### src/rtl/gray_pkg.sv
// Shared FSM encoding and default sizing for the gray-code step scheduler.
package gray_pkg;

    localparam int GRAY_N  = 8;
    localparam int GRAY_LW = 16;

    typedef enum logic [1:0] {
        ST_IDLE = 2'd0,
        ST_RUN  = 2'd1,
        ST_HOLD = 2'd2,
        ST_DONE = 2'd3
    } state_t;

endpackage

### src/rtl/gray2bin.sv
// Combinational gray-to-binary converter: each binary bit is the XOR of all gray bits at or above it.
module gray2bin #(
    parameter int N = 8
) (
    input  logic [N-1:0] gray,
    output logic [N-1:0] bin
);

    for (genvar i = 0; i < N; i++) begin : g_bit
        assign bin[i] = ^gray[N-1:i];
    end

endmodule

### src/rtl/gray_step_sched.sv
// Burst scheduler that advances a gray-coded counter one step per cycle, with hold, abort and clear.
module gray_step_sched
    import gray_pkg::*;
#(
    parameter int N  = GRAY_N,
    parameter int LW = GRAY_LW
) (
    input  logic          clk,
    input  logic          reset,
    input  logic          start,
    input  logic [LW-1:0] len,
    input  logic          hold,
    input  logic          abort,
    input  logic          clr,
    output logic [N-1:0]  gray,
    output logic [N-1:0]  bin,
    output logic          busy,
    output logic          step,
    output logic          wrap,
    output logic          done,
    output logic          aborted,
    output logic          err
);

    localparam logic [N-1:0]  ONE_N  = N'(1);
    localparam logic [LW-1:0] ONE_LW = LW'(1);

    state_t        state, state_nxt;
    logic [N-1:0]  gray_q;
    logic [N-1:0]  bin_cur;
    logic [N-1:0]  bin_inc;
    logic [N-1:0]  gray_inc;
    logic [N-1:0]  gray_delta;
    logic          gray_ok;
    logic [LW-1:0] remaining;
    logic          do_step;
    logic          do_load;
    logic          do_clr;
    logic          wrap_d;
    logic          done_d;
    logic          abort_d;

    // Only the gray value is stored; the binary view is always derived from it.
    gray2bin #(.N(N)) u_gray2bin (
        .gray (gray_q),
        .bin  (bin_cur)
    );

    assign gray = gray_q;
    assign bin  = bin_cur;

    assign bin_inc    = bin_cur + ONE_N;
    assign gray_inc   = bin_inc ^ (bin_inc >> 1);
    assign gray_delta = gray_q ^ gray_inc;
    assign gray_ok    = (|gray_delta) && ~|(gray_delta & (gray_delta - ONE_N));

    always_ff @(posedge clk or posedge reset) begin
        if (reset) begin
            state <= ST_IDLE;
        end else begin
            state <= state_nxt;
        end
    end

    always_comb begin
        state_nxt = state;
        case (state)
            ST_IDLE: begin
                if (start) begin
                    state_nxt = (len != '0) ? ST_RUN : ST_DONE;
                end
            end
            ST_RUN: begin
                if (abort) begin
                    state_nxt = ST_IDLE;
                end else if (hold) begin
                    state_nxt = ST_HOLD;
                end else if (remaining == ONE_LW) begin
                    state_nxt = ST_DONE;
                end
            end
            ST_HOLD: begin
                if (abort) begin
                    state_nxt = ST_IDLE;
                end else if (!hold) begin
                    state_nxt = ST_RUN;
                end
            end
            ST_DONE: state_nxt = ST_IDLE;
            default: state_nxt = ST_IDLE;
        endcase
    end

    // Abort outranks hold, and hold outranks the step, so a step only happens in a clean RUN cycle.
    always_comb begin
        busy    = (state == ST_RUN) || (state == ST_HOLD);
        do_step = (state == ST_RUN) && !abort && !hold;
        do_load = (state == ST_IDLE) && start && (len != '0);
        do_clr  = (state == ST_IDLE) && clr && !start;
        wrap_d  = do_step && (&bin_cur);
        done_d  = (state == ST_DONE);
        abort_d = busy && abort;
    end

    always_ff @(posedge clk or posedge reset) begin
        if (reset) begin
            gray_q    <= '0;
            remaining <= '0;
            step      <= 1'b0;
            wrap      <= 1'b0;
            done      <= 1'b0;
            aborted   <= 1'b0;
            err       <= 1'b0;
        end else begin
            step    <= do_step;
            wrap    <= wrap_d;
            done    <= done_d;
            aborted <= abort_d;
            if (do_clr) begin
                gray_q <= '0;
            end else if (do_step) begin
                gray_q <= gray_inc;
            end
            if (do_load) begin
                remaining <= len;
            end else if (do_step) begin
                remaining <= remaining - ONE_LW;
            end
            if (do_step && !gray_ok) begin
                err <= 1'b1;
            end
        end
    end

endmodule

### config.mk
export PLATFORM = ihp-sg13g2
export DESIGN_NAME = gray_step_sched
export DESIGN_NICKNAME = d
export VERILOG_FILES = /design/src/rtl/gray_pkg.sv /design/src/rtl/gray2bin.sv /design/src/rtl/gray_step_sched.sv
export SDC_FILE = /design/constraint.sdc
export NUM_CORES = 1
export LEC_CHECK = 0
export ABC_AREA = 1
export BUFFER_PORTS_ARGS = -buffer_cell sg13g2_buf_2
export CAP_MARGIN = 20
export CORE_MARGIN = 35
export CORE_UTILIZATION = 35
export CTS_BUF_LIST = sg13g2_buf_8
export DETAILED_ROUTE_END_ITERATION = 7
export GPL_TIMING_DRIVEN = 0
export SLEW_MARGIN = 15
export SYNTH_ARGS = -nofsm -noshare
export SYNTH_HDL_FRONTEND = slang
export SYNTH_HIERARCHICAL = 1
export SYNTH_SLANG_ARGS = --single-unit
### constraint.sdc
create_clock -name clk -period 2.1 [get_ports clk]
set_input_delay 0.315 -clock clk [delete_from_list [all_inputs] [get_ports clk]]
set_output_delay 0.315 -clock clk [all_outputs]
set_load 0.01 [all_outputs]
==> flow_summary_export.csv, run 1 <==
group,metric,value,unit
die,tap_cells,0,
critical_path,cp_top_family,"simple AND/OR/NAND/NOR gates",
min_path,min_from,"err",
clock_tree,cts_tree,"done",
clock_tree,cts_root_buf,"buf_8",
synth,synthCells,331,
power_and_ir_drop,p_leak,0.4266,uW
critical_path,reg2reg_from,"gray[7]",
critical_path,endpoint_kind,"flop",
timing,hold_slack,0.2828,ns
route,wl,9.319,mm
clock_tree,path_clk_slew,0.02,ns
critical_path,ff2ff_setup_slack,0.20,ns
power_and_ir_drop,power-per-cell-area,732.0,nW/um^2
critical_path,cp-start-kind,"flop",
finish,finish.net_count,429,
die,core,11530,um^2
die,pin_count,44,
synth,synth_commonest_cells,"nand2_1 (95), inv_1 (34), dfrbpq_1 (31), nand3_1 (31), nor2_1 (22)",
synth,synth_top_area_share,36.31,%
synth,yosysWarningCount,4,
critical_path,required,2.15,ns
timing,fmax,526.1,MHz
global_routing,grt-ovfl-total,0,
route,routed_via_density,5.544,
timing,finalSetupViolCount,0,
timing,clock_skew,0.001773,ns
timing,drv_fanout,0,
clock_tree,clkLatencyLatePin,0.17,ns
die,dieHeight,179.3,um
timing,tns,0,ns
clock_tree,cts_buffers,9,
global_routing,grt_pass1_wl,14.40,mm
die,fp.dieArea,32150,um^2
critical_path,crit_chain,"buf_8, xnor2_1, nand2_2, nand2_1, nand2_2, nand3b_1, nand2_2, buf_1, xor2_1, inv_1, nor2_1, nand2_2, nor2_2, nand2_2, nor2_1, nand2_2, nand2_2, nand2_1, nand2_1, nand2_1",
finish,area_growth,19.65,%
timing,post-route-period-util,90.51,%
clock_tree,clockBufferDepth,2,
critical_path,crit_buf_inv,3,
place,dp_hpwl,7.587,mm
clock_tree,cts_hold_buf,0,
route,metal4WireLength,198,um
route,wl_metal3,4.376,mm
critical_path,cp_max_fo,8,
global_routing,grt_usage,3.967,%
route,drtAntennaViolNets,0,
die,die_x,179.3,um
synth,synth_area_leader_cell,"dfrbpq_1",
die,start_util,36.26,%
clock_tree,cts_max_level,3,
timing,worst_slew_pin_slew,0.2897,ns
global_routing,grt_max_degree,9,
synth,synth_area,4182,um^2
job,cap_violations,0,
synth,yosysMostFrequentCell,"nand2_1",
synth,ys.flop_type,"dfrbpq_1",
global_routing,antenna_found_initial,0,
critical_path,cp-startpoint,"gray[7]",
clock_tree,cts_sinks,31,
synth,yosys.cell_types.count,29,
route,vias,2251,
power_and_ir_drop,power.total,3663,uW
route,drc_errors,0,
synth,syn_avg_cell_area,12.64,um^2
critical_path,reg2reg_depth,20,
place,place_congestion,0.5344,
critical_path,critPathMaxStageDelay,0.20,ns
die,num_rows,28,
timing,finalCriticalPeriod,1.901,ns
power_and_ir_drop,peakVddDrop,11.54,mV
global_routing,grt_pass1_vias,2281,
route,dr.pass1.iters,4,
place,dp_cells,385,
synth,ys_seq_elements,31,
critical_path,critPathCapture,"err",
finish,final_cells,406,
route,wl_per_cell,22.95,um
finish,antenna_cells,0,
synth,synth_nets,353,
critical_path,worstPathArrival,1.95,ns
finish,layout-drive-gt1-share,24.14,%
critical_path,cp.depth,20,
critical_path,path_class,"reg -> reg",
outcome,status,"finished, final reports clean",
critical_path,worst_path_max_delay_cell,"dfrbpq_2",
place,port_buffers,43,
critical_path,worst_path_most_repeated_cell,"nand2_2",
finish,utilization,43.39,%
route,drtIter0Drc,70,
synth,yosys-top-cells-area,"dfrbpq_1 (36%), nand2_1 (16%), xnor2_1 (6.9%), nand3_1 (6.7%), inv_1 (4.4%)",
timing,slew_headroom,88.45,%
timing,hold_viol_final,0,
timing,slew_violations,0,
min_path,min_path_type,"reg -> reg",
synth,synth_seq_area_share,36.31,%
route,wl_metal2,4.744,mm
critical_path,timing.rr.end,"err",
[where the power goes]
part	switching, uW	internal (uW)	total [uW]
Sequential	135	1100	1240
Clock	164	315	479
Combinational	1160	788	1950
[cell usage in the layout (no fill, tap or decap)]
master	synthesis	layout
a21o_1	2	2
a21oi_1	9	9
a221oi_1	1	1
a22oi_1	3	3
and2_1	2	2
buf_1	3	23
buf_2	1	45
buf_4	1	1
buf_8	1	11
dfrbpq_1	31	27
dfrbpq_2	0	4
inv_1	34	35
inv_2	3	3
nand2_1	95	88
nand2_2	14	21
nand2b_1	3	3
nand2b_2	1	1
nand3_1	31	31
nand3b_1	3	3
nand4_1	3	3
nor2_1	22	21
nor2_2	7	8
nor2b_1	4	4
nor3_1	2	2
nor3_2	2	2
nor4_1	5	5
nor4_2	2	2
o21ai_1	20	20
xnor2_1	20	20
xor2_1	6	6
[per-layer routing]
layer	share of wire (%)	GRT usage, %
Metal3	47	6.874
Metal5	0	0
Metal2	51	9.221
Metal4	2.1	0
[state kept, by name (all words and copies together), names as in the netlist]
name	flops
gray	8
err	1
done	1
wrap	1
aborted	1
remaining	16
step	1
state	2
[worst min path at each step]
| stage | endpoint | depth (start not counted) |
|---|---|---|
| after global routing | err | 2 |
| after global placement | done | 2 |
| after detailed placement | err | 2 |
| final | err | 2 |
| after floorplan | done | 2 |
| after CTS | err | 2 |
[final cells by class]
cell class,instances,area [um^2]
fill,753,6528
multi-input combinational,257,2417
sequential,31,1526
timing repair buffer,65,567.9
clock buffer,9,212.3
inverter,37,206.8
buffer,6,68.95
clock inverter,1,5.443
[tightest hold or removal path: stages (launching register included)]
cell      delay (ns)
dfrbpq_1        0.17
inv_1           0.03
nand2_1         0.05
[cell families after synthesis]
kind of cell | Yosys count | synth area share, %
flops | 31 | 36.31
compound gates | 35 | 8.024
simple gates | 196 | 40.04
buf+inv | 43 | 6.595
xor+xnor | 26 | 9.024
[through the flow]
stage	instance area, um^2	setup slack [ns]
after floorplan	4182	0.09342
after global placement	4572	-0.1124
after detailed placement	4652	-0.2858
after CTS	4912	0.04075
after global routing	5004	-0.03397
final	5004	0.1992
[what timing repair did]
action / CTS / global route
resized for setup: 4 / 11
setup buffers: 4 / 7
pin swaps: 2 / 2
setup endpoints to repair: 1 / 1
Note: power is estimated with default switching activity, not from simulation.
==> inputs of run 2 (changes only) <==
ABC_AREA = default   (was 1)
==> run 2 against run 1 <==
Final area fell by 2.1%. Global-route usage rose by 0.11 points. Clock-buffer cell count did not move. Clock power rose by 7.1%. Critical path depth fell by 5. Flip-flop and latch count did not move. Total power fell by 30%. Critical path type unchanged.
==> flow_summary_export.csv, run 2 <==
group,metric,value,unit
outcome,status,"finished, final reports clean",
finish,largest-register,"remaining",
route,routed_via_density,5.864,
die,pin_count,44,
clock_tree,cts_sinks,31,
critical_path,path_class,"reg -> reg",
synth,synth_commonest_cells,"dfrbpq_1 (31), xnor2_1 (26), o21ai_1 (24), nor2_1 (22)",
clock_tree,cts_max_level,3,
critical_path,critPathCapture,"err",
critical_path,endpoint_kind,"flop",
synth,synth_top_area_share,39.54,%
critical_path,crit_chain,"buf_8, xor2_1, buf_2, xor2_1, buf_2, xnor2_1, buf_8, buf_4, and4_1, nor2_1, xnor2_1, xor2_1, nor2_2, mux2_1, a22oi_1",
critical_path,worst_path_max_delay_cell,"dfrbpq_2",
critical_path,ff2ff_setup_slack,0.11,ns
timing,finalCriticalPeriod,1.987,ns
synth,yosysMostFrequentCell,"dfrbpq_1",
clock_tree,clockBufferDepth,2,
finish,fill_cells,634,
timing,clock_skew,0.007456,ns
die,dieHeight,174.8,um
timing,finalSetupViolCount,0,
finish,final_cells,369,
route,vias,2164,
clock_tree,cts_tree,"done",
finish,finish.net_count,386,
timing,hold_slack,0.2882,ns
synth,yosysWarningCount,4,
timing,drv_fanout,0,
route,drc_errors,0,
job,cap_violations,0,
timing,hold_viol_final,0,
synth,yosys.cell_types.count,34,
finish,area_growth,27.54,%
synth,synth_nets,283,
die,tap_cells,0,
clock_tree,cts_root_buf,"buf_8",
critical_path,cp_max_fo,8,
clock_tree,cts_hold_buf,0,
route,wl,9.452,mm
die,num_rows,26,
critical_path,cp-startpoint,"gray[6]",
clock_tree,path_clk_slew,0.03,ns
place,port_buffers,43,
finish,regArea,1522,um^2
synth,syn_avg_cell_area,14.72,um^2
finish,mostFrequentLayoutCells,"buf_1 (50), buf_2 (48), dfrbpq_1 (29)",
synth,yosys-top-cells-area,"dfrbpq_1 (40%), xnor2_1 (9.8%), o21ai_1 (5.7%), nor2_1 (4.2%), a21oi_1 (4.0%)",
power_and_ir_drop,p_leak,0.3613,uW
critical_path,critPathMaxStageDelay,0.20,ns
finish,layout-drive-gt1-share,20.33,%
die,fp.dieArea,30540,um^2
critical_path,timing.rr.end,"err",
global_routing,antenna_found_initial,0,
synth,synth_area,3841,um^2
route,drtAntennaViolNets,0,
timing,fmax,503.3,MHz
timing,post-route-period-util,94.62,%
clock_tree,cts_buffers,9,
route,wl_per_cell,25.62,um
power_and_ir_drop,power-per-cell-area,521.3,nW/um^2
route,drtIter0Drc,83,
place,dp_hpwl,7.036,mm
finish,multi_input_area,2116,um^2
clock_tree,clkLatencyLatePin,0.18,ns
route,dr.pass1.iters,4,
die,start_util,37.35,%
power_and_ir_drop,peakVddDrop,3.200,mV
global_routing,grt_pass1_wl,14.06,mm
critical_path,worstPathArrival,2.04,ns
synth,synthCells,261,
die,core,10280,um^2
global_routing,grt-ovfl-total,0,
timing,slew_violations,0,
global_routing,grt_pass1_vias,2131,
critical_path,reg2reg_depth,15,
global_routing,grt_max_degree,9,
place,place_congestion,0.5390,
die,die_x,174.8,um
critical_path,cp-start-kind,"flop",
timing,worst_slew_pin_slew,0.2382,ns
synth,ys.flop_type,"dfrbpq_1",
synth,synth_area_leader_cell,"dfrbpq_1",
global_routing,grt_usage,4.081,%
critical_path,reg2reg_from,"gray[6]",
synth,synth_seq_area_share,39.54,%
critical_path,required,2.15,ns
finish,largest_register_ffs,16,
critical_path,worst_path_most_repeated_cell,"xor2_1",
synth,ys_seq_elements,31,
finish,antenna_cells,0,
timing,slew_headroom,90.50,%
min_path,min_path_type,"reg -> reg",
place,dp_cells,321,
finish,final_common_cell,"buf_1",
finish,utilization,47.64,%
[run 2: cell types whose count changed after synthesis, moves of 8 or more]
cell / change
inv_1: -16
a21oi_1: +8
nand2_2: -13
nand2_1: -77
nand3_1: -25
a22oi_1: +10
[run 2: cell type report]
type                            count  area share, %
Timing Repair Buffer               92          16.00
Multi-Input combinational cell    200          43.19
Clock buffer                        9          4.333
Sequential cell                    31          31.07
Clock inverter                      7         0.7778
Inverter                           18          2.000
Buffer                             12          2.630
[run 2: worst max-delay path: cells and delay by family, from the launching register on]
kind                      cells  cell delay [ns]
muxes                         1             0.17
and+or+nand+nor               3             0.31
AOI/OAI and AO/OA             1             0.06
xor gates and xnor gates      5             0.60
buffers and inverters         5             0.51
DFF                           1             0.20
[run 2: worst min-delay path by stage]
| stage | slack [ns] | end | startpoint | depth (start not counted) |
|---|---|---|---|---|
| 4_1_cts | 0.29 | remaining[11] | remaining[11] | 2 |
| 5_1_grt | 0.30 | remaining[11] | remaining[11] | 2 |
| 3_5_place_dp | 0.29 | remaining[11] | remaining[11] | 2 |
| 3_3_place_gp | 0.28 | remaining[11] | remaining[11] | 2 |
| 6_report | 0.29 | remaining[11] | remaining[11] | 2 |
| 2_1_floorplan | 0.27 | remaining[11] | remaining[11] | 2 |
[run 2: cells by family after synthesis]
logic type	Yosys count	share of synthesized area, %
AO/OA/AOI/OAI	58	14.77
XOR/XNOR	35	13.23
buffers and inverters	30	5.905
flip-flops	31	39.54
multiplexers	3	1.937
AND/OR/NAND/NOR	104	24.61
[run 2: routing by layer]
layer	part of all wire [%]	wire length [um]	track usage [%]	up-vias
Metal2	49	4642	9.171	990
Metal3	48	4554	7.313	39
Metal4	2.7	256	0	0
Metal5	0	0	0	-
Metal1	-	-	-	1135
[run 2: power breakdown]
part           switching (uW)  total [uW]  internal (uW)
Clock                     189         513            324
Sequential                103        1170           1070
Combinational             466         869            403
[run 2: what timing repair did]
| item | 4_1_cts | 5_1_grt |
|---|---|---|
| pin swaps | 6 | 11 |
| gates resized for setup | 3 | 6 |
| setup buffers | 12 | 20 |
| setup endpoints to repair | 11 | 1 |
[run 2: stage by stage]
step	area [um^2]	total power [uW]	setup WS, ns	TNS, ns
3_5_place_dp	4362	1965	-0.7743	-3.000
6_report	4899	2554	0.1129	0
4_1_cts	4719	2506	0.002736	0
5_1_grt	4899	2691	-0.005338	-0.005338
2_1_floorplan	3848	1718	-0.3283	-0.4926
3_3_place_gp	4238	1922	-0.6110	-1.635
==> inputs of run 3 (changes only) <==
ABC_AREA = 1   (was default)
BUFFER_PORTS_ARGS = -buffer_cell sg13g2_buf_4   (was -buffer_cell sg13g2_buf_2)
==> run 3 against run 2 <==
Hold slack better by 0.00094 ns. Sequential share of layout area decreased by 2.0 points. Wire length fell by 6.6%. Die area increased by 5.3%. Worst setup slack better by 0.083 ns. Via count up 2.0%. Critical path type unchanged. First-iteration DRC count decreased by 48%. Largest cell class unchanged.
==> flow_summary_export.csv, run 3 (synthesis results as in run 1) <==
group,metric,value,unit
route,drc_errors,0,
finish,largest-register,"remaining",
critical_path,cp-start-kind,"flop",
timing,fmax,525.3,MHz
die,dieHeight,179.3,um
die,num_rows,28,
finish,fill_cells,740,
clock_tree,cts_tree,"done",
route,drtIter0Drc,43,
critical_path,required,2.14,ns
place,port_buffers,43,
power_and_ir_drop,p_leak,0.4206,uW
place,dp_hpwl,7.364,mm
clock_tree,clkLatencyLatePin,0.16,ns
global_routing,grt_max_degree,9,
timing,post-route-period-util,90.65,%
clock_tree,cts_sinks,31,
timing,finalSetupViolCount,0,
timing,finalCriticalPeriod,1.904,ns
die,die_x,179.3,um
critical_path,worstPathArrival,1.95,ns
critical_path,cp_max_fo,8,
min_path,min_path_type,"reg -> reg",
timing,clock_skew,0.002107,ns
global_routing,grt_usage,3.727,%
timing,hold_viol_final,0,
finish,layout-drive-gt1-share,22.60,%
route,wl,8.827,mm
power_and_ir_drop,power-per-cell-area,711.4,nW/um^2
critical_path,path_class,"reg -> reg",
clock_tree,cts_root_buf,"buf_8",
finish,mostFrequentLayoutCells,"nand2_1 (91), buf_4 (45), inv_1 (35)",
finish,utilization,45.39,%
finish,final_common_cell,"nand2_1",
timing,slew_violations,0,
timing,worst_slew_pin_slew,0.2984,ns
critical_path,endpoint_kind,"flop",
finish,finish.net_count,430,
global_routing,grt-ovfl-total,0,
route,vias,2208,
timing,tns,0,ns
global_routing,grt_pass1_wl,13.58,mm
route,drtAntennaViolNets,0,
global_routing,grt_pass1_vias,2238,
timing,drv_fanout,0,
clock_tree,cts_max_level,3,
clock_tree,path_clk_slew,0.02,ns
timing,slew_headroom,88.10,%
outcome,status,"finished, final reports clean",
die,fp.dieArea,32150,um^2
route,wl_per_cell,21.69,um
die,tap_cells,0,
finish,area_growth,25.16,%
die,start_util,36.26,%
clock_tree,clockBufferDepth,2,
route,dr.pass1.iters,4,
global_routing,antenna_found_initial,0,
route,routed_via_density,5.425,
finish,antenna_cells,0,
die,core,11530,um^2
power_and_ir_drop,peakVddDrop,29.48,mV
die,pin_count,44,
place,place_congestion,0.5332,
finish,largest_register_ffs,16,
job,cap_violations,0,
clock_tree,cts_buffers,9,
run 3: per-layer routing:
metal	GRT usage, %	vias to the layer above	wire length, um
Metal2	8.206	940	4382
Metal4	0	0	108
Metal5	0	-	0
Metal3	6.819	25	4336
Metal1	-	1243	-
run 3: stage by stage:
step	power, uW	hold slack (ns)	cell area (um^2)	instances	setup WS, ns
2_1_floorplan	2582	0.2669	4182	331	0.09342
3_3_place_gp	3097	0.2809	4806	374	-0.1382
6_report	3724	0.2891	5235	407	0.1964
5_1_grt	4043	0.3071	5235	407	-0.001248
3_5_place_dp	3138	0.2836	4886	385	-0.2717
4_1_cts	3670	0.2922	5140	398	0.01799
run 3: where the power goes:
group | switching, uW | total [uW] | internal, uW
sequential | 137 | 1240 | 1100
clock | 166 | 481 | 315
combinational | 1130 | 2010 | 875
run 3: path summary, 6_finish.rpt:
| path | slack, ns | endpoint | depth (start not counted) | startpoint |
|---|---|---|---|---|
| max | 0.20 | err | 20 | gray[7] |
| min | 0.29 | err | 2 | err |
| max reg2reg | 0.20 | err | 20 | gray[7] |
| min reg2reg | 0.29 | err | 2 | err |
| max in group asynchronous | 1.20 | done | 4 | reset |
| min in group asynchronous | 0.58 | remaining[8] | 3 | reset |
run 3: worst max-delay path, stage by stage, from the launching register on:
cell and delay, ns:
dfrbpq_1 0.22, buf_8 0.11, xnor2_1 0.12, nand2_1 0.10
nand2_1 0.08, nand2_1 0.06, nand3_1 0.05, nand2_2 0.11
nand3_1 0.09, nand2_1 0.10, xnor2_1 0.14, nand2_1 0.05
nand2_1 0.08, nor2_2 0.08, nand2_2 0.05, nor2_1 0.09
nand2_2 0.07, nand2_2 0.03, nand2_1 0.05, nand2_1 0.04
nand2_1 0.05
run 3: cell type report:
type | instances | area, um^2 | share of cell area, %
buffer | 6 | 68.95 | 1.317
sequential | 31 | 1520 | 29.05
inverter | 37 | 206.8 | 3.951
timing repair buffer | 66 | 814.7 | 15.56
clock buffer | 9 | 212.3 | 4.055
clock inverter | 1 | 5.443 | 0.1040
multi-input combinational | 257 | 2406 | 45.96
run 3: what timing repair did:
action,in CTS,in global routing
setup buffers,3,9
endpoints found under the setup margin,1,1
hold endpoints to repair,0,0
pin swaps,2,1
hold buffers,0,0
gates resized for setup,4,5
